Note: the PDK is modified. The flow below ran on ASAP7 with modified .lib files, in which the cells' delays, pin capacitances and power were randomly rescaled. The results are therefore not those of the original ASAP7. The other PDK files (.lef, .gds, wire RC) are unchanged.

<file path="config.mk">
export PLATFORM = asap7
export DESIGN_NAME = rr_mem_server_flat
export DESIGN_NICKNAME = d
export VERILOG_FILES = /design/src/rtl/rr_protocol_pkg.sv /design/src/rtl/rr_mem_server_if.sv /design/src/rtl/rr_region_table.sv /design/src/rtl/rr_mem_server.sv /design/src/flat_wrapper.sv
export SDC_FILE = /design/constraint.sdc
export NUM_CORES = 1
export LEC_CHECK = 0
export BC_NLDM_LIB_FILES = /design/modified/asap7sc7p5t_AO_RVT_FF_nldm_211120.lib /design/modified/asap7sc7p5t_INVBUF_RVT_FF_nldm_220122.lib /design/modified/asap7sc7p5t_OA_RVT_FF_nldm_211120.lib /design/modified/asap7sc7p5t_SIMPLE_RVT_FF_nldm_211120.lib /design/modified/asap7sc7p5t_SEQ_RVT_FF_nldm_220123.lib
export BUFFER_PORTS_ARGS = -buffer_cell BUFx3_ASAP7_75t_R
export CAP_MARGIN = 20
export CORE_AREA = 1 1 28.5 28.7
export CORNER = BC
export DETAILED_ROUTE_END_ITERATION = 12
export DIE_AREA = 0 0 29.5 29.7
export PLACE_DENSITY = 0.9
export SLEW_MARGIN = 30
export SYNTH_ARGS = -nofsm -noshare
export SYNTH_HDL_FRONTEND = slang
export SYNTH_SLANG_ARGS = --single-unit
</file>
<file path="constraint.sdc">
# times in ps, capacitances in fF
create_clock -name clk -period 610 [get_ports clk]
set_input_delay 30.5 -clock clk [delete_from_list [all_inputs] [get_ports clk]]
set_output_delay 30.5 -clock clk [all_outputs]
set_load 1 [all_outputs]
</file>
<file path="src/rtl/rr_protocol_pkg.sv">
// Shared definitions for the round-robin memory server: FSM states and
// request-word field positions.
package rr_protocol_pkg;

  typedef enum logic [2:0] {
    IDLE,
    LOOKUP,
    ISSUE,
    WAIT,
    RESPOND
  } state_e;

  localparam int REQ_WRITE_BIT = 32;
  localparam int REQ_OFF_HI    = 31;
  localparam int REQ_OFF_LO    = 16;
  localparam int REQ_DATA_HI   = 15;
  localparam int REQ_DATA_LO   = 0;

endpackage

</file>
<file path="src/rtl/rr_mem_server_if.sv">
// Arbiter-facing request/ready handshake between the arbiter (master) and
// the memory server (slave).
interface rr_mem_server_if #(
  parameter int req_data_width    = 33,
  parameter int handle_width      = 8,
  parameter int server_data_width = 16
);

  logic                         arbiter_req;
  logic [req_data_width-1:0]    arbiter_req_data;
  logic [handle_width-1:0]      arbiter_req_handle;
  logic [server_data_width-1:0] server_data;
  logic                         server_ready;

  modport master (
    output arbiter_req, arbiter_req_data, arbiter_req_handle,
    input  server_data, server_ready
  );

  modport slave (
    input  arbiter_req, arbiter_req_data, arbiter_req_handle,
    output server_data, server_ready
  );

endinterface

</file>
<file path="src/rtl/rr_region_table.sv">
// Per-handle region table (base/length) with synchronous write and
// combinational read; out-of-range handles read as disabled.
module rr_region_table #(
  parameter int n_handles    = 16,
  parameter int handle_width = 8,
  parameter int addr_width   = 16
) (
  input  logic                    clk,
  input  logic                    reset,
  input  logic                    cfg_we,
  input  logic [handle_width-1:0] cfg_handle,
  input  logic [addr_width-1:0]   cfg_base,
  input  logic [addr_width-1:0]   cfg_len,
  input  logic [handle_width-1:0] rd_handle,
  output logic [addr_width-1:0]   rd_base,
  output logic [addr_width-1:0]   rd_len
);

  localparam int idx_width = (n_handles > 1) ? $clog2(n_handles) : 1;

  logic [addr_width-1:0] base_q [n_handles];
  logic [addr_width-1:0] base_d [n_handles];
  logic [addr_width-1:0] len_q  [n_handles];
  logic [addr_width-1:0] len_d  [n_handles];
  logic                  cfg_hit;
  logic                  rd_hit;
  logic [idx_width-1:0]  cfg_idx;
  logic [idx_width-1:0]  rd_idx;

  assign cfg_hit = int'(cfg_handle) < n_handles;
  assign rd_hit  = int'(rd_handle) < n_handles;
  assign cfg_idx = cfg_handle[idx_width-1:0];
  assign rd_idx  = rd_handle[idx_width-1:0];

  always_comb begin
    base_d = base_q;
    len_d  = len_q;
    if (cfg_we && cfg_hit) begin
      base_d[cfg_idx] = cfg_base;
      len_d[cfg_idx]  = cfg_len;
    end
  end

  // Only lengths need clearing: a zero length disables the handle regardless of base.
  always_ff @(posedge clk) begin
    base_q <= base_d;
    if (reset) begin
      for (int i = 0; i < n_handles; i++) len_q[i] <= '0;
    end else begin
      len_q <= len_d;
    end
  end

  assign rd_base = rd_hit ? base_q[rd_idx] : '0;
  assign rd_len  = rd_hit ? len_q[rd_idx]  : '0;

endmodule

</file>
<file path="src/rtl/rr_mem_server.sv">
// Responder for the arbiter request/ready protocol: maps a handle-relative
// offset into a wrapped SRAM region, performs the access, returns one strobe.
module rr_mem_server
  import rr_protocol_pkg::*;
#(
  parameter int req_data_width    = 33,
  parameter int handle_width      = 8,
  parameter int server_data_width = 16,
  parameter int addr_width        = 16,
  parameter int n_handles         = 16,
  parameter int mem_latency       = 2
) (
  input  logic                         clk,
  input  logic                         reset,
  rr_mem_server_if.slave               arb,
  input  logic                         cfg_we,
  input  logic [handle_width-1:0]      cfg_handle,
  input  logic [addr_width-1:0]        cfg_base,
  input  logic [addr_width-1:0]        cfg_len,
  output logic                         mem_en,
  output logic                         mem_we,
  output logic [addr_width-1:0]        mem_addr,
  output logic [server_data_width-1:0] mem_wdata,
  input  logic [server_data_width-1:0] mem_rdata,
  output logic                         busy,
  output logic                         protocol_err
);

  localparam int cnt_width = (mem_latency > 1) ? $clog2(mem_latency + 1) : 1;

  state_e                         state_q, state_d;
  logic [req_data_width-1:0]      req_q, req_d;
  logic [handle_width-1:0]        handle_q, handle_d;
  logic [addr_width-1:0]          addr_q, addr_d;
  logic                           en_q, en_d;
  logic                           wr_q, wr_d;
  logic [cnt_width-1:0]           cnt_q, cnt_d;
  logic                           mem_en_q, mem_en_d;
  logic                           mem_we_q, mem_we_d;
  logic [addr_width-1:0]          mem_addr_q, mem_addr_d;
  logic [server_data_width-1:0]   mem_wdata_q, mem_wdata_d;
  logic                           server_ready_q, server_ready_d;
  logic [server_data_width-1:0]   server_data_q, server_data_d;
  logic                           busy_q, busy_d;
  logic                           err_q, err_d;

  logic [addr_width-1:0]          tbl_base;
  logic [addr_width-1:0]          tbl_len;
  logic [addr_width-1:0]          offset;
  logic [addr_width-1:0]          eff_off;
  logic [addr_width-1:0]          lookup_addr;

  rr_region_table #(
    .n_handles    (n_handles),
    .handle_width (handle_width),
    .addr_width   (addr_width)
  ) u_table (
    .clk        (clk),
    .reset      (reset),
    .cfg_we     (cfg_we),
    .cfg_handle (cfg_handle),
    .cfg_base   (cfg_base),
    .cfg_len    (cfg_len),
    .rd_handle  (handle_q),
    .rd_base    (tbl_base),
    .rd_len     (tbl_len)
  );

  // A single conditional subtraction; offsets beyond twice the length are not reduced further.
  assign offset      = req_q[REQ_OFF_HI:REQ_OFF_LO];
  assign eff_off     = (offset >= tbl_len) ? offset - tbl_len : offset;
  assign lookup_addr = tbl_base + eff_off;

  always_comb begin
    state_d        = state_q;
    req_d          = req_q;
    handle_d       = handle_q;
    addr_d         = addr_q;
    en_d           = en_q;
    wr_d           = wr_q;
    cnt_d          = cnt_q;
    mem_en_d       = 1'b0;
    mem_we_d       = 1'b0;
    mem_addr_d     = mem_addr_q;
    mem_wdata_d    = mem_wdata_q;
    server_ready_d = 1'b0;
    server_data_d  = server_data_q;
    err_d          = err_q;

    case (state_q)
      IDLE: begin
        if (arb.arbiter_req) begin
          req_d    = arb.arbiter_req_data;
          handle_d = arb.arbiter_req_handle;
          state_d  = LOOKUP;
        end
      end
      LOOKUP: begin
        addr_d  = lookup_addr;
        en_d    = (tbl_len != '0);
        wr_d    = req_q[REQ_WRITE_BIT];
        state_d = ISSUE;
      end
      ISSUE: begin
        mem_en_d = en_q;
        mem_we_d = en_q && wr_q;
        if (en_q) begin
          mem_addr_d  = addr_q;
          mem_wdata_d = req_q[REQ_DATA_HI:REQ_DATA_LO];
        end
        cnt_d   = cnt_width'(mem_latency - 1);
        state_d = WAIT;
      end
      WAIT: begin
        if (cnt_q == '0) state_d = RESPOND;
        else             cnt_d   = cnt_q - cnt_width'(1);
      end
      RESPOND: begin
        server_ready_d = 1'b1;
        server_data_d  = (en_q && !wr_q) ? mem_rdata : '0;
        state_d        = IDLE;
      end
      default: state_d = IDLE;
    endcase

    // A request outside IDLE is dropped but remembered until reset.
    if (arb.arbiter_req && state_q != IDLE) err_d = 1'b1;
    busy_d = (state_d != IDLE);
  end

  always_ff @(posedge clk) begin
    if (reset) begin
      state_q        <= IDLE;
      req_q          <= '0;
      handle_q       <= '0;
      addr_q         <= '0;
      en_q           <= 1'b0;
      wr_q           <= 1'b0;
      cnt_q          <= '0;
      mem_en_q       <= 1'b0;
      mem_we_q       <= 1'b0;
      mem_addr_q     <= '0;
      mem_wdata_q    <= '0;
      server_ready_q <= 1'b0;
      server_data_q  <= '0;
      busy_q         <= 1'b0;
      err_q          <= 1'b0;
    end else begin
      state_q        <= state_d;
      req_q          <= req_d;
      handle_q       <= handle_d;
      addr_q         <= addr_d;
      en_q           <= en_d;
      wr_q           <= wr_d;
      cnt_q          <= cnt_d;
      mem_en_q       <= mem_en_d;
      mem_we_q       <= mem_we_d;
      mem_addr_q     <= mem_addr_d;
      mem_wdata_q    <= mem_wdata_d;
      server_ready_q <= server_ready_d;
      server_data_q  <= server_data_d;
      busy_q         <= busy_d;
      err_q          <= err_d;
    end
  end

  assign arb.server_ready = server_ready_q;
  assign arb.server_data  = server_data_q;
  assign mem_en           = mem_en_q;
  assign mem_we           = mem_we_q;
  assign mem_addr         = mem_addr_q;
  assign mem_wdata        = mem_wdata_q;
  assign busy             = busy_q;
  assign protocol_err     = err_q;

endmodule

</file>
<file path="src/flat_wrapper.sv">
// flat-port wrapper written by rule: the top's interface ports become plain ports
module rr_mem_server_flat import rr_protocol_pkg::*;
#(
  parameter int req_data_width    = 33,
  parameter int handle_width      = 8,
  parameter int server_data_width = 16,
  parameter int addr_width        = 16,
  parameter int n_handles         = 16,
  parameter int mem_latency       = 2
)
  (clk, reset, cfg_we, cfg_handle, cfg_base, cfg_len, mem_en, mem_we, mem_addr, mem_wdata, mem_rdata, busy, protocol_err, arb_arbiter_req, arb_arbiter_req_data, arb_arbiter_req_handle, arb_server_data, arb_server_ready);
  rr_mem_server_if #(.req_data_width(req_data_width), .handle_width(handle_width), .server_data_width(server_data_width)) arb_i ();
  input  logic clk;
  input  logic reset;
  input  logic cfg_we;
  input  logic [handle_width-1:0] cfg_handle;
  input  logic [addr_width-1:0] cfg_base;
  input  logic [addr_width-1:0] cfg_len;
  output logic mem_en;
  output logic mem_we;
  output logic [addr_width-1:0] mem_addr;
  output logic [server_data_width-1:0] mem_wdata;
  input  logic [server_data_width-1:0] mem_rdata;
  output logic busy;
  output logic protocol_err;
  input wire logic [$bits(arb_i.arbiter_req)-1:0] arb_arbiter_req;
  input wire logic [$bits(arb_i.arbiter_req_data)-1:0] arb_arbiter_req_data;
  input wire logic [$bits(arb_i.arbiter_req_handle)-1:0] arb_arbiter_req_handle;
  output wire logic [$bits(arb_i.server_data)-1:0] arb_server_data;
  output wire logic [$bits(arb_i.server_ready)-1:0] arb_server_ready;
  assign arb_i.arbiter_req = arb_arbiter_req;
  assign arb_i.arbiter_req_data = arb_arbiter_req_data;
  assign arb_i.arbiter_req_handle = arb_arbiter_req_handle;
  assign arb_server_data = arb_i.server_data;
  assign arb_server_ready = arb_i.server_ready;
  rr_mem_server #(.req_data_width(req_data_width), .handle_width(handle_width), .server_data_width(server_data_width), .addr_width(addr_width), .n_handles(n_handles), .mem_latency(mem_latency)) u_core (.clk(clk), .reset(reset), .arb(arb_i), .cfg_we(cfg_we), .cfg_handle(cfg_handle), .cfg_base(cfg_base), .cfg_len(cfg_len), .mem_en(mem_en), .mem_we(mem_we), .mem_addr(mem_addr), .mem_wdata(mem_wdata), .mem_rdata(mem_rdata), .busy(busy), .protocol_err(protocol_err));
endmodule
</file>
<file path="asap7_excerpts/config.mk">
# Some lines of asap7/config.mk
# The design's config.mk overrides what is set with ?=.
export DONT_USE_CELLS          = *x1p*_ASAP7* *xp*_ASAP7*
export DONT_USE_CELLS          += SDF* ICG*
export MIN_ROUTING_LAYER       ?= M2
export MIN_CLK_ROUTING_LAYER   ?= M4
export MAX_ROUTING_LAYER       ?= M7
</file>
<file path="asap7_excerpts/tech.lef">
# Some lines of asap7/lef/asap7_tech_1x_201209.lef
LAYER M1
  TYPE ROUTING ;
  DIRECTION VERTICAL ;
  PITCH 0.036 ;
  WIDTH 0.018 ;
END M1
LAYER M2
  TYPE ROUTING ;
  DIRECTION HORIZONTAL ;
  WIDTH 0.018 ;
  PITCH 0.045 0.036 ;
END M2
LAYER M3
  TYPE ROUTING ;
  DIRECTION VERTICAL ;
  PITCH 0.036 ;
  WIDTH 0.018 ;
END M3
LAYER M4
  TYPE ROUTING ;
  DIRECTION HORIZONTAL ;
  PITCH 0.048 ;
  WIDTH 0.024 ;
END M4
LAYER M5
  TYPE ROUTING ;
  DIRECTION VERTICAL ;
  PITCH 0.048 ;
  WIDTH 0.024 ;
END M5
LAYER M6
  TYPE ROUTING ;
  DIRECTION HORIZONTAL ;
  PITCH 0.064 ;
  WIDTH 0.032 ;
END M6
LAYER M7
  TYPE ROUTING ;
  DIRECTION VERTICAL ;
  PITCH 0.064 ;
  WIDTH 0.032 ;
  TYPE ROUTING ;
  DIRECTION VERTICAL ;
END M7
# Some lines of asap7/lef/asap7sc7p5t_28_R_1x_220121a.lef
SITE asap7sc7p5t
  CLASS CORE ;
  SIZE 0.054 BY 0.270 ;
END asap7sc7p5t
</file>
<file path="asap7_excerpts/setRC.tcl">
# Some lines of asap7/setRC.tcl
# Resistance in kohm and capacitance in fF, per um of wire. Final timing uses extracted values instead.
set_layer_rc -layer M2 -resistance 4.62311E-02 -capacitance 1.84542E-01
set_layer_rc -layer M3 -resistance 3.63251E-02 -capacitance 1.53955E-01
set_layer_rc -layer M4 -resistance 2.03083E-02 -capacitance 1.89434E-01
set_layer_rc -layer M5 -resistance 1.93005E-02 -capacitance 1.71593E-01
set_layer_rc -layer M6 -resistance 1.18619E-02 -capacitance 1.76146E-01
set_layer_rc -layer M7 -resistance 1.25311E-02 -capacitance 1.47030E-01
set_wire_rc -signal -resistance 3.23151E-02 -capacitance 1.73323E-01
set_wire_rc -clock -resistance 5.13971E-02 -capacitance 1.44549E-01
</file>
<file path="asap7_excerpts/modified/cells.lib">
/* modified .lib: these are not the original PDK's values */
/* Excerpt of the modified library that the flow read. Cells: for some kinds of gate, the type with
   the most total area after synthesis of the first run. It also covers part of the worst setup path
   after layout of the first run. Delay tables are given for some arcs of that path, cut to the rows
   and columns near its slews and loads. Of an arc's conditions, only those that set its delay on
   the path are kept. Further tables are examples, with their first few index points only. Units and
   nominal conditions, the same in each file, are given once. Other cells, attributes and tables are
   omitted. */
/* /design/modified/asap7sc7p5t_AO_RVT_FF_nldm_211120.lib (modified) */
library (asap7sc7p5t_AO_RVT_FF_nldm_211120) {
  delay_model : table_lookup;
  capacitive_load_unit (1,ff);
  leakage_power_unit : "1pW";
  time_unit : "1ps";
  voltage_unit : "1V";
  input_threshold_pct_fall : 50;
  input_threshold_pct_rise : 50;
  nom_voltage : 0.77;
  output_threshold_pct_fall : 50;
  output_threshold_pct_rise : 50;
  slew_lower_threshold_pct_fall : 10;
  slew_lower_threshold_pct_rise : 10;
  slew_upper_threshold_pct_fall : 90;
  slew_upper_threshold_pct_rise : 90;
  lu_table_template (delay_template_7x7_x1) {
    variable_1 : input_net_transition;
    variable_2 : total_output_net_capacitance;
  }
  cell (AO21x1_ASAP7_75t_R) {
    area : 0.08748;
    leakage_power () {
      value : 141.886;
    }
    pin (Y) {
      direction : output;
      function : "(A1 * A2) + (B)";
      max_capacitance : 46.08;
    }
    pin (A1) {
      direction : input;
      capacitance : 0.663409;
      rise_capacitance : 0.663409;
      fall_capacitance : 0.654409;
    }
    pin (A2) {
      direction : input;
      capacitance : 0.678565;
      rise_capacitance : 0.678565;
      fall_capacitance : 0.678381;
    }
    pin (B) {
      direction : input;
      capacitance : 0.678875;
      rise_capacitance : 0.670695;
      fall_capacitance : 0.678875;
    }
  }
  cell (AO31x2_ASAP7_75t_R) {
    area : 0.23328;
    pin (Y) {
      direction : output;
      function : "(A1 * A2 * A3) + (B)";
      max_capacitance : 92.16;
      timing () {
        related_pin : "A1";
        timing_sense : positive_unate;
        timing_type : combinational;
        cell_fall (delay_template_7x7_x1) {
          index_1 ("10, 20");
          index_2 ("1.44, 2.88, 5.76, 11.52");
          values ( \
            "13.9604, 16.0891, 19.7727, 26.5461", \
            "15.782, 17.9449, 21.6884, 28.4701" \
          );
        }
      }
    }
    pin (A1) {
      direction : input;
      capacitance : 1.32317;
      rise_capacitance : 1.30566;
      fall_capacitance : 1.32317;
    }
    pin (A2) {
      direction : input;
      capacitance : 1.23871;
      rise_capacitance : 1.23871;
      fall_capacitance : 1.23695;
    }
    pin (A3) {
      direction : input;
      capacitance : 1.22793;
      rise_capacitance : 1.22793;
      fall_capacitance : 1.22625;
    }
    pin (B) {
      direction : input;
      capacitance : 1.06569;
      rise_capacitance : 1.06569;
      fall_capacitance : 1.06496;
    }
  }
}
/* /design/modified/asap7sc7p5t_INVBUF_RVT_FF_nldm_220122.lib (modified) */
library (asap7sc7p5t_INVBUF_RVT_FF_nldm_211120) {
  lu_table_template (delay_template_7x7_x1) {
    variable_1 : input_net_transition;
    variable_2 : total_output_net_capacitance;
  }
  cell (BUFx2_ASAP7_75t_R) {
    area : 0.0729;
    leakage_power () {
      value : 120.03;
    }
    pin (Y) {
      direction : output;
      function : "A";
      max_capacitance : 92.16;
    }
    pin (A) {
      direction : input;
      capacitance : 0.461634;
      rise_capacitance : 0.461634;
      fall_capacitance : 0.461365;
    }
  }
  cell (BUFx3_ASAP7_75t_R) {
    area : 0.08748;
    pin (Y) {
      direction : output;
      function : "A";
      max_capacitance : 92.16;
      timing () {
        related_pin : "A";
        timing_sense : positive_unate;
        timing_type : combinational;
        cell_fall (delay_template_7x7_x1) {
          index_1 ("20, 40");
          index_2 ("11.52, 23.04, 46.08, 92.16");
          values ( \
            "21.587, 29.1255, 43.9709, 73.609", \
            "25.6766, 33.251, 48.1041, 77.7101" \
          );
        }
      }
    }
    pin (A) {
      direction : input;
      capacitance : 0.55481;
      rise_capacitance : 0.554693;
      fall_capacitance : 0.55481;
    }
  }
  cell (INVx1_ASAP7_75t_R) {
    area : 0.04374;
    leakage_power () {
      value : 54.7952;
    }
    pin (Y) {
      direction : output;
      function : "!A";
      max_capacitance : 46.08;
    }
    pin (A) {
      direction : input;
      capacitance : 0.724739;
      rise_capacitance : 0.724699;
      fall_capacitance : 0.724739;
    }
  }
  cell (INVx2_ASAP7_75t_R) {
    area : 0.05832;
    pin (Y) {
      direction : output;
      function : "!A";
      max_capacitance : 92.16;
      timing () {
        related_pin : "A";
        timing_sense : negative_unate;
        timing_type : combinational;
        cell_fall (delay_template_7x7_x1) {
          index_1 ("20, 40, 80, 160");
          index_2 ("11.52, 23.04, 46.08");
          values ( \
            "13.0264, 21.3048, 37.7829", \
            "16.7304, 25.329, 41.736", \
            "21.9208, 32.7571, 49.7518", \
            "28.2252, 42.8054, 64.7801" \
          );
        }
      }
    }
    pin (A) {
      direction : input;
      capacitance : 1.39968;
      rise_capacitance : 1.39866;
      fall_capacitance : 1.39968;
    }
  }
}
/* /design/modified/asap7sc7p5t_OA_RVT_FF_nldm_211120.lib (modified) */
library (asap7sc7p5t_OA_RVT_FF_nldm_211120) {
  lu_table_template (delay_template_7x7_x1) {
    variable_1 : input_net_transition;
    variable_2 : total_output_net_capacitance;
  }
  power_lut_template (power_template_7x7_x1) {
    variable_1 : input_transition_time;
    variable_2 : total_output_net_capacitance;
  }
  cell (OA211x2_ASAP7_75t_R) {
    area : 0.11664;
    leakage_power () {
      value : 201.062;
    }
    pin (Y) {
      direction : output;
      function : "(A1 * B * C) + (A2 * B * C)";
      max_capacitance : 92.16;
      timing () {
        related_pin : "B";
        timing_sense : positive_unate;
        timing_type : combinational;
        when : "(A1 * A2 * C)";
        cell_fall (delay_template_7x7_x1) {
          index_1 ("5, 10, 20");
          index_2 ("1.44, 2.88");
          values ( \
            "19.9453, 22.1908", \
            "21.1805, 23.4235", \
            "23.6201, 25.8663" \
          );
        }
      }
      internal_power () {
        related_pin : "C";
        when : "(!A1 * A2 * B)";
        rise_power (power_template_7x7_x1) {
          index_1 ("5, 10, 20");
          index_2 ("1.44, 2.88, 5.76");
          values ( \
            "0.253965, 0.260604, 0.270822", \
            "0.251609, 0.258024, 0.268331", \
            "0.248686, 0.254105, 0.257266" \
          );
        }
      }
    }
    pin (A1) {
      direction : input;
      capacitance : 0.649399;
      rise_capacitance : 0.643967;
      fall_capacitance : 0.649399;
    }
    pin (A2) {
      direction : input;
      capacitance : 0.684503;
      rise_capacitance : 0.68408;
      fall_capacitance : 0.684503;
    }
    pin (B) {
      direction : input;
      capacitance : 0.52442;
      rise_capacitance : 0.52442;
      fall_capacitance : 0.516349;
    }
    pin (C) {
      direction : input;
      capacitance : 0.536713;
      rise_capacitance : 0.536713;
      fall_capacitance : 0.52697;
    }
  }
}
/* /design/modified/asap7sc7p5t_SIMPLE_RVT_FF_nldm_211120.lib (modified) */
library (asap7sc7p5t_SIMPLE_RVT_FF_nldm_250407) {
  lu_table_template (delay_template_7x7) {
    variable_1 : input_net_transition;
    variable_2 : total_output_net_capacitance;
  }
  power_lut_template (power_template_7x7) {
    variable_1 : input_transition_time;
    variable_2 : total_output_net_capacitance;
  }
  cell (AND2x2_ASAP7_75t_R) {
    area : 0.08748;
    cell_leakage_power : 169.071;
    leakage_power () {
      value : 169.071;
    }
    pin (Y) {
      direction : output;
      function : "(A * B)";
      max_capacitance : 92.16;
    }
    pin (A) {
      direction : input;
      capacitance : 0.588148;
      rise_capacitance : 0.588148;
      fall_capacitance : 0.576405;
    }
    pin (B) {
      direction : input;
      capacitance : 0.600091;
      rise_capacitance : 0.599185;
      fall_capacitance : 0.600091;
    }
  }
  cell (AND3x4_ASAP7_75t_R) {
    area : 0.20412;
    pin (Y) {
      direction : output;
      function : "(A * B * C)";
      max_capacitance : 184.32;
      timing () {
        related_pin : "A";
        timing_sense : positive_unate;
        timing_type : combinational;
        cell_fall (delay_template_7x7) {
          index_1 ("20, 40");
          index_2 ("11.52, 23.04");
          values ( \
            "24.2729, 30.4225", \
            "29.1577, 35.3541" \
          );
        }
      }
    }
    pin (A) {
      direction : input;
      capacitance : 1.12867;
      rise_capacitance : 1.12656;
      fall_capacitance : 1.12867;
    }
    pin (B) {
      direction : input;
      capacitance : 1.08234;
      rise_capacitance : 1.08234;
      fall_capacitance : 1.04877;
    }
    pin (C) {
      direction : input;
      capacitance : 1.11924;
      rise_capacitance : 1.11924;
      fall_capacitance : 1.08451;
    }
  }
  cell (FAx1_ASAP7_75t_R) {
    area : 0.20412;
    pin (CON) {
      direction : output;
      function : "(!A * !B) + (!A * !CI) + (!B * !CI)";
      max_capacitance : 46.08;
      timing () {
        related_pin : "CI";
        timing_sense : negative_unate;
        timing_type : combinational;
        when : "(!A * B)";
        cell_rise (delay_template_7x7) {
          index_1 ("5, 10, 20");
          index_2 ("0.72, 1.44, 2.88, 5.76");
          values ( \
            "11.8578, 15.2742, 21.9368, 35.0798", \
            "13.1122, 16.5506, 23.2611, 36.446", \
            "15.8241, 19.2471, 25.9646, 39.1976" \
          );
        }
      }
    }
    pin (SN) {
      direction : output;
      function : "(A * B * !CI) + (A * !B * CI) + (!A * B * CI) + (!A * !B * !CI)";
      max_capacitance : 46.08;
    }
    pin (A) {
      direction : input;
      capacitance : 1.67549;
      rise_capacitance : 1.67549;
      fall_capacitance : 1.67395;
    }
    pin (B) {
      direction : input;
      capacitance : 1.83842;
      rise_capacitance : 1.83574;
      fall_capacitance : 1.83842;
    }
    pin (CI) {
      direction : input;
      capacitance : 1.35406;
      rise_capacitance : 1.35221;
      fall_capacitance : 1.35406;
    }
  }
  cell (MAJx2_ASAP7_75t_R) {
    area : 0.13122;
    cell_leakage_power : 199.898;
    leakage_power () {
      value : 199.898;
    }
    pin (Y) {
      direction : output;
      function : "(A * B) + (A * C) + (B * C)";
      max_capacitance : 92.16;
    }
    pin (A) {
      direction : input;
      capacitance : 0.541273;
      rise_capacitance : 0.541273;
      fall_capacitance : 0.541022;
    }
    pin (B) {
      direction : input;
      capacitance : 1.02557;
      rise_capacitance : 1.01651;
      fall_capacitance : 1.02557;
    }
    pin (C) {
      direction : input;
      capacitance : 0.883189;
      rise_capacitance : 0.881098;
      fall_capacitance : 0.883189;
    }
  }
  cell (NAND2x1_ASAP7_75t_R) {
    area : 0.08748;
    cell_leakage_power : 131.441;
    leakage_power () {
      value : 131.441;
    }
    pin (Y) {
      direction : output;
      function : "(!A) + (!B)";
      max_capacitance : 46.08;
      timing () {
        related_pin : "B";
        timing_sense : negative_unate;
        timing_type : combinational;
        cell_rise (delay_template_7x7) {
          index_1 ("10, 20");
          index_2 ("0.72, 1.44, 2.88, 5.76");
          values ( \
            "6.78937, 8.62726, 12.0845, 18.8177", \
            "8.74019, 11.1708, 15.0204, 21.766" \
          );
        }
      }
      internal_power () {
        related_pin : "B";
        rise_power (power_template_7x7) {
          index_1 ("5, 10, 20");
          index_2 ("0.72, 1.44");
          values ( \
            "0.292661, 0.319973", \
            "0.266924, 0.29062", \
            "0.257825, 0.272001" \
          );
        }
      }
    }
    pin (A) {
      direction : input;
      capacitance : 1.0574;
      rise_capacitance : 1.0574;
      fall_capacitance : 1.0244;
    }
    pin (B) {
      direction : input;
      capacitance : 1.05894;
      rise_capacitance : 1.05736;
      fall_capacitance : 1.05894;
    }
  }
  cell (NOR2x1_ASAP7_75t_R) {
    area : 0.08748;
    cell_leakage_power : 74.7728;
    leakage_power () {
      value : 74.7728;
    }
    pin (Y) {
      direction : output;
      function : "(!A * !B)";
      max_capacitance : 46.08;
      timing () {
        related_pin : "A";
        timing_sense : negative_unate;
        timing_type : combinational;
        cell_rise (delay_template_7x7) {
          index_1 ("5, 10, 20");
          index_2 ("0.72, 1.44, 2.88");
          values ( \
            "4.8051, 6.14292, 8.75952", \
            "5.6682, 7.04872, 9.67841", \
            "6.78015, 8.42611, 11.3481" \
          );
        }
      }
    }
    pin (A) {
      direction : input;
      capacitance : 1.29643;
      rise_capacitance : 1.25277;
      fall_capacitance : 1.29643;
    }
    pin (B) {
      direction : input;
      capacitance : 1.31399;
      rise_capacitance : 1.31399;
      fall_capacitance : 1.31165;
    }
  }
  cell (OR3x1_ASAP7_75t_R) {
    area : 0.08748;
    cell_leakage_power : 104.842;
    leakage_power () {
      value : 104.842;
    }
    pin (Y) {
      direction : output;
      function : "(A) + (B) + (C)";
      max_capacitance : 46.08;
      timing () {
        related_pin : "B";
        timing_sense : positive_unate;
        timing_type : combinational;
        cell_fall (delay_template_7x7) {
          index_1 ("5, 10");
          index_2 ("0.72, 1.44, 2.88, 5.76");
          values ( \
            "12.6832, 14.3757, 17.1862, 22.0608", \
            "13.3814, 15.0695, 17.8766, 22.7582" \
          );
        }
      }
    }
    pin (A) {
      direction : input;
      capacitance : 0.614473;
      rise_capacitance : 0.614473;
      fall_capacitance : 0.613319;
    }
    pin (B) {
      direction : input;
      capacitance : 0.576396;
      rise_capacitance : 0.565372;
      fall_capacitance : 0.576396;
    }
    pin (C) {
      direction : input;
      capacitance : 0.607492;
      rise_capacitance : 0.595173;
      fall_capacitance : 0.607492;
    }
  }
  cell (XNOR2x2_ASAP7_75t_R) {
    area : 0.16038;
    cell_leakage_power : 185.238;
    leakage_power () {
      value : 185.238;
    }
    pin (Y) {
      direction : output;
      function : "(A * B) + (!A * !B)";
      max_capacitance : 92.16;
      timing () {
        related_pin : "A";
        timing_sense : non_unate;
        timing_type : combinational;
        cell_rise (delay_template_7x7) {
          index_1 ("5, 10");
          index_2 ("1.44, 2.88");
          values ( \
            "17.8324, 19.7823", \
            "18.826, 20.7806" \
          );
        }
      }
    }
    pin (A) {
      direction : input;
      capacitance : 1.28787;
      rise_capacitance : 1.28024;
      fall_capacitance : 1.28787;
    }
    pin (B) {
      direction : input;
      capacitance : 1.20706;
      rise_capacitance : 1.20706;
      fall_capacitance : 1.09268;
    }
  }
}
/* /design/modified/asap7sc7p5t_SEQ_RVT_FF_nldm_220123.lib (modified) */
library (asap7sc7p5t_SEQ_RVT_FF_nldm_220123) {
  lu_table_template (delay_template_7x7) {
    variable_1 : input_net_transition;
    variable_2 : total_output_net_capacitance;
  }
  power_lut_template (passive_power_template_7x1) {
    variable_1 : input_transition_time;
  }
  cell (DFFHQNx1_ASAP7_75t_R) {
    area : 0.2916;
    leakage_power () {
      value : 171.796;
    }
    pin (QN) {
      direction : output;
      function : "IQN";
      max_capacitance : 46.08;
    }
    pin (CLK) {
      direction : input;
      capacitance : 0.490689;
      rise_capacitance : 0.486402;
      fall_capacitance : 0.490689;
      internal_power () {
        when : "(!D * !QN)";
        fall_power (passive_power_template_7x1) {
          index_1 ("5, 10, 20");
          values ( \
            "0.598549, 0.593718, 0.589418" \
          );
        }
      }
    }
    pin (D) {
      direction : input;
      capacitance : 0.584069;
      rise_capacitance : 0.584069;
      fall_capacitance : 0.582101;
    }
    ff (IQN,IQNN) {
      clocked_on : "CLK";
      next_state : "!D";
    }
  }
  cell (DFFHQNx2_ASAP7_75t_R) {
    area : 0.30618;
    pin (QN) {
      direction : output;
      function : "IQN";
      max_capacitance : 92.16;
      timing () {
        related_pin : "CLK";
        timing_sense : non_unate;
        timing_type : rising_edge;
        cell_rise (delay_template_7x7) {
          index_1 ("10, 20");
          index_2 ("5.76, 11.52, 23.04");
          values ( \
            "50.4462, 60.2616, 76.8165", \
            "52.9831, 62.7878, 79.3527" \
          );
        }
      }
    }
    pin (CLK) {
      direction : input;
      capacitance : 0.490641;
      rise_capacitance : 0.48637;
      fall_capacitance : 0.490641;
    }
    pin (D) {
      direction : input;
      capacitance : 0.58426;
      rise_capacitance : 0.58426;
      fall_capacitance : 0.582266;
    }
    ff (IQN,IQNN) {
      clocked_on : "CLK";
      next_state : "!D";
    }
  }
}
</file>
The following results are with the modified .lib, not the original.
# --- Word-level counts from Yosys, hierarchy flattened ---
# Index checks and enable logic that the tools add are counted.
op_classes:
  magnitude_cmp: 6
  bitwise_logic: 3
  addsub: 3
  reduce_logical: 16
  n_eq_ne: 5
  muxes: 20
ops:
  columns: ["operator", "count"]
  rows:
  - ["256-bit bitwise mux", 2]
  - ["16-bit 2-to-1 mux", 9]
  - ["16-bit binary-select mux with 4-bit select", 2]
  - ["16-bit demux with 4-bit select", 1]
  - ["16-bit adder", 1]
  - ["16-bit >= comparator", 1]
  - ["8-bit by 5-bit less-than comparator with 1-bit output, second input constant", 2]
  - ["16-bit nonzero test", 1]
  - ["16-bit subtractor", 1]
  - ["3-bit one-hot mux with 4 select lines", 1]
  - ["5-bit >= comparator, second input constant", 2]
  - ["4-bit NOT with 5-bit output", 2]
  - ["3-bit by 2-bit == test with 1-bit output, second input constant", 2]
  - ["3-bit 2-to-1 mux", 2]
  - ["2-bit AND reduction", 3]
  - ["3-bit nonzero test", 2]
  - ["1-bit logical AND", 5]
  - ["5-bit by 1-bit less-than comparator with 1-bit output, second input constant", 1]
  - ["2-bit one-hot mux with 2 select lines", 1]
  - ["3-bit by 1-bit == test with 1-bit output, second input constant", 1]
  - ["3-bit == test, second input constant", 1]
  - ["3-bit zero test", 1]
  - ["2-bit zero test", 1]
  - ["2-bit 2-to-1 mux", 1]
  - ["other kinds (7)", 7]
totals:
  input_bits: 101
  output_inout_bits: 53
  word_cells: 100
  ff_bits: 629

# --- Logic depth before layout (Yosys ltp) ---
# Gate-level depths: netlist of the first run.
depth:
  ltp_word: 8
  mapped_depth: 28
  ltp_nobuf: 23

# --- Cells and area by module ---
# A second synthesis of the first run with hierarchy kept.
hier_totals:
  cells_unflattened: 3449
  hier_area_um2: 459.168
by_module_without_submodules:
  columns: ["mod", "seq_area_each_um2", "n_inst", "cells_each", "area_each_um2"]
  rows:
  - ["rr_region_table", 149.299, 1, 2549, 345.838]
  - ["rr_mem_server", 34.117, 1, 900, 113.330]

# --- Worst setup path after synthesis of the first run ---
# Ideal clock, no wire load.
synth_timing:
  path_type: "register to register"
  start: "register u_core.handle_q[0]"
  end: "register u_core.addr_q[14]"
  arrival_ps: 484.5
  required_ps: 595.2
  path_buffers: 5
  setup_time_ps: 14.8
  stages_incl_launch_ff: 29
  setup_slack_ps: 110.6
  period_less_slack_ps: 499.4
  cell_sequence: "DFFHQNx1 > BUFx6f > INVx2 > BUFx2 > BUFx2 > BUFx2 > OAI21x1 > AOI211x1 > OR3x1 > NAND2x1 > INVx1 > FAx1 > INVx1 > MAJx2 > MAJx2 > AO221x2 > AND3x4 > BUFx12f > OAI21x1 > AO21x1 > FAx1 > INVx1 > OA21x2 > AO221x1 > MAJx2 > AO31x2 > AO211x2 > AO211x2 > OA211x2"
synth_between:
  elab_chain_len: 8
  word_cells_on_any_way: 14
  classes_between: "add/sub (2); order compare (2); mux (9); bitwise (1)"
synth_rtl:
  columns: ["element", "line", "rtl"]
  rows:
  - ["start: declaration", "rr_mem_server.sv:33", "logic [handle_width-1:0] handle_q, handle_d;"]
  - ["start signal: assignment", "rr_mem_server.sv:151", "handle_q <= handle_d;"]
  - ["4-bit NOT with 5-bit output (not written as such)", "rr_region_table.sv:54, rr_region_table.sv:55", null]
  - ["16-bit binary-select mux with 4-bit select", "rr_region_table.sv:55", "assign rd_len = rd_hit ? len_q[rd_idx] : '0;"]
  - ["16-bit 2-to-1 mux (not written as such) (2 in series)", "rr_region_table.sv:55", null]
  - ["16-bit 2-to-1 mux", "rr_region_table.sv:55", null]
  - ["16-bit subtractor or 16-bit >= comparator (tied branches)", "rr_mem_server.sv:71", "assign eff_off = (offset >= tbl_len) ? offset - tbl_len : offset;"]
  - ["16-bit 2-to-1 mux", "rr_mem_server.sv:71", null]
  - ["16-bit adder *", "rr_mem_server.sv:72", "assign lookup_addr = tbl_base + eff_off;"]
  - ["end signal: assignment", "rr_mem_server.sv:152", "addr_q <= addr_d;"]
  - ["end: declaration", "rr_mem_server.sv:34", "logic [addr_width-1:0] addr_q, addr_d;"]
# Mark *: on every way between the ends. The rest lies on a longest branch, timed or not. The select of a mux whose other input is x is not followed.
# A chain may end at the register's enable or synchronous reset.

# --- Final worst setup path of the first run ---
layout_timing:
  start: "register u_core.handle_q[1]"
  end: "register u_core.addr_q[14]"
# The elaborated chain is that of the path after synthesis.

# --- Cells and area after synthesis of the first run, for the excerpt's cell types ---
synth_cell_usage:
  columns: ["lib_cell", "count", "area_um2"]
  rows:
  - ["DFFHQNx1", 629, 183.416]
  - ["OA211x2", 511, 59.603]
  - ["NAND2x1", 460, 40.241]
  - ["AO21x1", 435, 38.054]
  - ["BUFx2", 331, 24.130]
  - ["AND2x2", 239, 20.908]
  - ["NOR2x1", 178, 15.571]
  - ["INVx1", 233, 10.191]
  - ["OR3x1", 105, 9.185]
  - ["XNOR2x2", 32, 5.132]
  - ["AO31x2", 10, 2.333]
  - ["MAJx2", 12, 1.575]
  - ["BUFx3", 7, 0.612]
  - ["FAx1", 2, 0.408]
  - ["AND3x4", 1, 0.204]
  - ["INVx2", 2, 0.117]
  - ["types not in the excerpt (35)", 409, 51.205]
  - ["all cells", 3596, 462.886]

# --- Cell delays on the worst setup path of the routed design of the first run ---
# With extracted wires. A load is pins plus wire; the timer also models wire resistance, so a delay can differ from the table's value at that load.
layout_launch:
  path_type: "register to register"
  launch_clk_at_ps: 58.7
layout_arcs:
  columns: ["lib_cell", "arc", "edges", "wire_delay_in_ps", "input_transition_ps", "output_load_fF", "cell_delay_ps", "t_out_ps"]
  rows:
  - ["DFFHQNx2", "CLK->QN", "rise->rise", 0.0, 13.6, 15.30, 64.1, 122.8]
  - ["INVx2", "A->Y", "rise->fall", 5.5, 62.3, 17.34, 22.3, 150.6]
  - ["BUFx3", "A->Y", "fall->fall", 2.2, 38.9, 30.65, 31.5, 184.3]
  - ["OA211x2", "C->Y", "fall->fall", 10.6, 59.4, 1.37, 34.9, 229.8]
  - ["OR3x1", "B->Y", "fall->fall", 0.1, 9.3, 2.43, 16.7, 246.5]
  - ["NAND2x1", "B->Y", "fall->rise", 0.5, 12.0, 1.52, 9.3, 256.3]
  - ["INVx1", "A->Y", "rise->fall", 0.1, 12.7, 1.49, 5.3, 261.8]
  - ["FAx1", "CI->CON", "fall->rise", 0.1, 6.6, 1.89, 17.8, 279.6]
  - ["INVx1", "A->Y", "rise->fall", 0.1, 32.3, 2.57, 9.8, 289.5]
  - ["MAJx2", "B->Y", "fall->fall", 0.2, 12.7, 0.96, 19.3, 309.0]
  - ["MAJx2", "C->Y", "fall->fall", 0.1, 6.7, 4.68, 21.9, 330.9]
  - ["AO221x2", "B2->Y", "fall->fall", 0.4, 15.9, 7.96, 36.3, 367.5]
  - ["AND3x4", "A->Y", "fall->fall", 1.0, 28.1, 13.63, 26.4, 394.9]
  - ["OA211x2", "A2->Y", "fall->fall", 2.4, 21.4, 0.89, 20.2, 417.4]
  - ["AO21x1", "B->Y", "fall->fall", 0.1, 7.6, 2.81, 20.8, 438.4]
  - ["FAx1", "CI->CON", "fall->rise", 0.2, 17.3, 0.75, 15.2, 453.8]
  - ["INVx1", "A->Y", "rise->fall", 0.0, 23.4, 4.40, 11.5, 465.4]
  - ["OA221x2", "B2->Y", "fall->fall", 0.3, 16.9, 0.74, 19.3, 485.1]
  - ["AO221x1", "C->Y", "fall->fall", 0.1, 6.4, 1.20, 22.5, 507.6]
  - ["MAJx2", "C->Y", "fall->fall", 0.2, 11.1, 2.58, 20.3, 528.0]
  - ["AO31x2", "A1->Y", "fall->fall", 0.2, 10.5, 5.35, 19.1, 547.3]
  - ["AO211x2", "A1->Y", "fall->fall", 0.5, 16.8, 4.12, 22.6, 570.4]
  - ["AO211x2", "A1->Y", "fall->fall", 0.2, 14.7, 0.63, 16.9, 587.5]
  - ["OA211x2", "B->Y", "fall->fall", 0.1, 5.5, 0.65, 18.8, 606.4]
layout_path_end:
  arrival_ps: 606.4
  required_ps: 661.3
  setup_slack_ps: 54.8

The following results are with the modified .lib, not the original.
==> results of run 1 <==
[critical path, delay by kind of cell, from the launching register on]
family                   cells  cell delay (ps)
adder cells (fa/ha/maj)      5               94
flip-flops                   1               64
buffers and inverters        5               80
AO/OA/AOI/OAI               10              231
AND/OR/NAND/NOR              3               52
[registers in the layout, indices dropped and copies added (netlist names), 2 cells and up]
| signal | flops |
|---|---|
| u_core.addr_q | 16 |
| u_core.req_q | 33 |
| u_core.u_table.base_q | 256 |
| u_core.mem_addr | 16 |
| u_core.arb.server_data | 16 |
| u_core.u_table.len_q | 256 |
| u_core.cnt_q | 2 |
| u_core.mem_wdata | 16 |
| u_core.handle_q | 8 |
| u_core.state_q | 3 |
[cell usage after synthesis (10+ instances only)]
master,number,area share [%]
AOI22x1,16,0.50
NOR2x1,178,3.4
AND3x1,67,1.3
AO221x1,10,0.31
AO22x1,57,1.6
DFFHQNx1,629,40
AO21x1,435,8.2
XOR2x2,15,0.52
XNOR2x2,32,1.1
AO31x2,10,0.50
MAJx2,12,0.34
BUFx6f,11,0.35
AOI211x1,11,0.42
AOI21x1,13,0.33
OA211x2,511,13
AND4x1,13,0.29
BUFx2,331,5.2
OAI21x1,34,0.86
OR4x1,11,0.24
AND2x2,239,4.5
OA21x2,38,0.84
NAND2x1,460,8.7
INVx1,233,2.2
OR2x2,25,0.47
AO32x1,12,0.30
OR3x1,105,2.0
[per-stage QoR]
step                instances  hold slack [ps]  setup slack, ps  power [mW]  area [sq um]
floorplan                3596             32.8              111        2.63           463
global placement         3675             39.3             73.9        2.75           459
detailed placement       3691             39.1             71.0        2.76           463
CTS                      3930          0.00581             71.8        3.64           491
global route             3934            0.116             51.6        3.74           491
finish                   3934             3.33             54.8        3.66           491
[worst paths after layout]
| kind | from | endpoint | slack (ps) | cells past startpoint |
|---|---|---|---|---|
| worst max-delay path | u_core.handle_q[1] | u_core.addr_q[14] | 55 | 23 |
| worst min-delay path | reset | u_core.addr_q[9] | 3 | 4 |
| worst max register to register | u_core.handle_q[1] | u_core.addr_q[14] | 55 | 23 |
| worst min register to register | u_core.wr_q | u_core.mem_we | 40 | 2 |
[metal layers]
layer  global-route usage (%)  part of all wire [%]  wire length [microns]
M7                          0                     0                      0
M6                          0                     0                      0
M5                       2.23                   2.2                    235
M4                       3.64                    15                   1600
M3                       28.7                    49                   5180
M2                       33.1                    33                   3510
[what timing repair did]
item | 4_1_cts | 5_1_grt
endpoints found under the hold margin | 489 | 5
gates resized for setup | 0 | 0
hold buffers | 173 | 3
[area by class of cell]
class                      instances  area share, %
multi-input combinational       2376           49.2
sequential                       629           37.4
timing repair buffer             372           6.87
clock buffer                      46           2.50
inverter                         235           2.10
tap                              256           1.52
clock inverter                    20          0.469
[cell families (layout without fill, tap and decap cells)]
| family | count (synthesis) | in the layout | share of synthesized area [%] |
|---|---|---|---|
| DFF | 629 | 629 | 39.6 |
| xor gates and xnor gates | 47 | 47 | 1.63 |
| and+or+nand+nor | 1126 | 1126 | 21.7 |
| adders and majority gates | 14 | 14 | 0.428 |
| AOI/OAI and AO/OA | 1189 | 1189 | 28.4 |
| buffers and inverters | 591 | 673 | 8.19 |
[power breakdown]
group	internal [mW]	total, mW	switching, mW
registers	1.38	1.44	0.0635
clock network	0.343	0.894	0.550
logic	0.577	1.33	0.753
total	2.30	3.66	1.37
==> run metrics, run 1 <==
status=finished, violations left; failing checks=max-slew violations; final setup violation count=0; Inserted Clock Buffers=37; drt pass-1 iters=7; routed len/inst=2.67 microns; gpl congestion=0.589; WL final=10.5 mm; Final Cycle Share=91.0%; Max Cap Viol=0; first-pass GRT wire length=15.9 mm; Max stage delay on crit path=64 ps; Max-slew headroom=-14.7%; Die Y=29.7 microns; CTS tree=done; number of global-route vias before repair=29,400; Final Hold Violating Endpoints=0; H-tree level count=2; FILL cells=3,397; syn nets=3,699; Hold Path Class=in -> reg; P_leak=504 nW; hpwl dp=6.57 mm; critical path cell sequence=INVx2 -> BUFx3 -> OA211x2 -> OR3x1 -> NAND2x1 -> INVx1 -> FAx1 -> INVx1 -> MAJx2 -> MAJx2 -> AO221x2 -> AND3x4 -> OA211x2 -> AO21x1 -> FAx1 -> INVx1 -> OA221x2 -> AO221x1 -> MAJx2 -> AO31x2 -> AO211x2 -> AO211x2 -> OA211x2; largest net degree at the start of global routing=124; WS Path Type=reg -> reg; n_diodes=0; crit path time final=555 ps; row count=102; postcts setup bufs=0; DRT antenna net count=0; synth unique cells=51; Initial Util=61.3%; initial DRC count=1,048; Reg clk slew, reported paths=14 ps; most common cell after layout, fill and taps aside=DFFHQNx1; fin nets=3,754; Least-Margin Pin Slew=367 ps; Synth Register Bits=629; startpoint types=flop; Port Buffer Count=153; Worst-Skew Late Latency=59 ps; via/cell ratio=8.58; I/O pins=154; Cells after Synth=3,596; CP max stage cell=DFFHQNx2; fmax=1800 MHz; register area share after synthesis=39.6%; Netlist Area Pre-Place=463 sq um; total grt overflow=0; Slew Viols, Final=50; Synth Flop Type=DFFHQNx1; Storage cell area=183 sq um; Worst EP arrival=606 ps; TNS Setup=0 ps; worst path required time=661 ps; fin util=65.0%; Worst Setup End Kind=flop; Vias=33,700; crit-path max FO=31; asr flop ratio synth=0%; syn_area_per_cell=0.129 sq um; core area=755 sq um; Post-route DRC=0; most frequent cells in the layout=626 x DFFHQNx1, 511 x OA211x2, 460 x NAND2x1, 435 x AO21x1, 239 x AND2x2; full die area=876 sq um; RSZ-0062 raised after global routing=no; gr usage total=13.9%; Syn. warnings=1; clock skew=6.03 ps; Layout area overhead=6.11%; cell chosen for the clock root=BUFx8; peak supply drop=0.00606 V; Max clock buf depth=3; Die X=29.5 microns; pwr/cell area=7460 nW/um^2; clock sink total=629; area of the multi-input gates=242 sq um; share of post-route cells with drive strength above 1=37.2%
(Power assumes the default switching activity.)
==> run 2, diff against run 1 <==
Settings changed: CORE_AREA 1 1 28.5 28.7 to 1 1 37.5 37.7, DIE_AREA 0 0 29.5 29.7 to 0 0 38.5 38.7, PLACE_DENSITY 0.9 to 0.6.
The following results are with the modified .lib, not the original.
==> run metrics, run 2 (same netlist as run 1, synthesis figures left out) <==
most frequent cells in the layout=626 x DFFHQNx1, 511 x OA211x2, 460 x NAND2x1, 435 x AO21x1, 251 x BUFx2; clock skew=6.71 ps; initial DRC count=887; DRT antenna net count=0; Max clock buf depth=3; fmax=1870 MHz; peak supply drop=0.00275 V; cell chosen for the clock root=BUFx8; Worst Setup End Kind=flop; Slew Viols, Final=0; Worst-Skew Late Latency=62 ps; postcts setup bufs=0; worst path required time=665 ps; share of post-route cells with drive strength above 1=38.6%; M2 WL=5.04 mm; Die Y=38.7 microns; status=finished clean; Final Total Pwr=3.73 mW; post-cts resize count=0; Reg clk slew, reported paths=11 ps; gpl congestion=0.565; Port Buffer Count=153; placed cells=3,777; first-pass GRT wire length=17.3 mm; final setup violation count=0; Final WS setup=73.9 ps; hpwl dp=7.24 mm; n_diodes=0; crit path time final=536 ps; Final Cycle Share=87.9%; Placed Area=466 sq um; clock sink total=629; core area=1330 sq um; total grt overflow=0; number of global-route vias before repair=28,700; gr usage total=9.24%; startpoint types=flop; Largest regs=u_core.u_table.base_q: 256 flops, u_core.u_table.len_q: 256 flops, u_core.req_q: 33 flops; Hold Path Class=in -> reg; Setup WS pre-CTS=83.6 ps; CTS tree=done; fin nets=3,836; Final Hold Violating Endpoints=0; Max-slew headroom=14.8%; Vias=33,500; drt pass-1 iters=4; Inserted Clock Buffers=40; row count=135; Die X=38.5 microns; Worst EP arrival=591 ps; largest net degree at the start of global routing=115; M3 wire len=5.46 mm; most common cell after layout, fill and taps aside=DFFHQNx1; Least-Margin Pin Slew=273 ps; RSZ-0062 raised after global routing=no; FILL cells=6,180; Layout area overhead=8.04%; P_leak=510 nW; crit-path max FO=68; Final Cell Area=500 sq um; TNS Setup=0 ps; fin util=37.6%; H-tree level count=2; pwr/cell area=7470 nW/um^2; routed len/inst=2.88 microns; WHS=6.31 ps; Max Cap Viol=0; WL final=11.8 mm; M4 wirelength from detailed routing=1.10 mm; WS Path Type=reg -> reg; full die area=1490 sq um; Post-route DRC=0; I/O pins=154; Initial Util=34.8%; via/cell ratio=8.16; post-route insts no fill=4,101
## run 2: power by group
group	internal (mW)	total [mW]	switching, mW
logic	0.581	1.34	0.764
clock network	0.379	0.950	0.572
registers	1.38	1.44	0.0629
## run 2: final timing paths
kind	start	to	slack (ps)	cells after the start
setup / recovery	u_core.handle_q[0]	u_core.addr_q[14]	74	20
hold / removal	arb_arbiter_req_data[23]	u_core.req_q[23]	6	4
hold reg to reg	u_core.cnt_q[1]	u_core.cnt_q[1]	40	2
setup reg to reg	u_core.handle_q[0]	u_core.addr_q[14]	74	20
## run 2: layout make-up
class / count / area [sq um] / share of cell area [%]
Tap cell: 338 / 9.86 / 1.97
Multi-Input combinational cell: 2376 / 242 / 48.3
Sequential cell: 629 / 183 / 36.7
Timing Repair Buffer: 451 / 39.1 / 7.83
Inverter: 235 / 10.3 / 2.07
Clock buffer: 51 / 13.7 / 2.73
Clock inverter: 21 / 2.08 / 0.417
## run 2: timing repair
action / 4_1_cts / 5_1_grt
hold endpoints to repair: 565 / 0
hold buffers: 251 / 0
endpoints found under the setup margin: 0 / 0
## run 2: metal layers
metal / global-route usage, % / part of all wire, % / vias to the layer above
M3: 18.0 / 46 / 1875
M4: 1.90 / 9.3 / 160
M1: - / - / 12700
M7: 0 / 0 / -
M5: 1.55 / 1.9 / 0
M6: 0 / 0 / 0
M2: 23.5 / 43 / 18800
## run 2: critical path: stages, from the launching register on
cell and delay, ps:
DFFHQNx3 60, BUFx6f 22, AND2x2 31, AO21x1 17
AOI22x1 11, AO33x2 34, NOR2x1 13, AO21x1 27
AO221x2 39, AND3x4 26, OA211x2 20, AO21x1 21
FAx1 15, INVx1 11, OA221x2 19, AO221x1 22
MAJx2 20, AO31x2 19, AO211x2 23, AO211x2 17
OA211x2 19
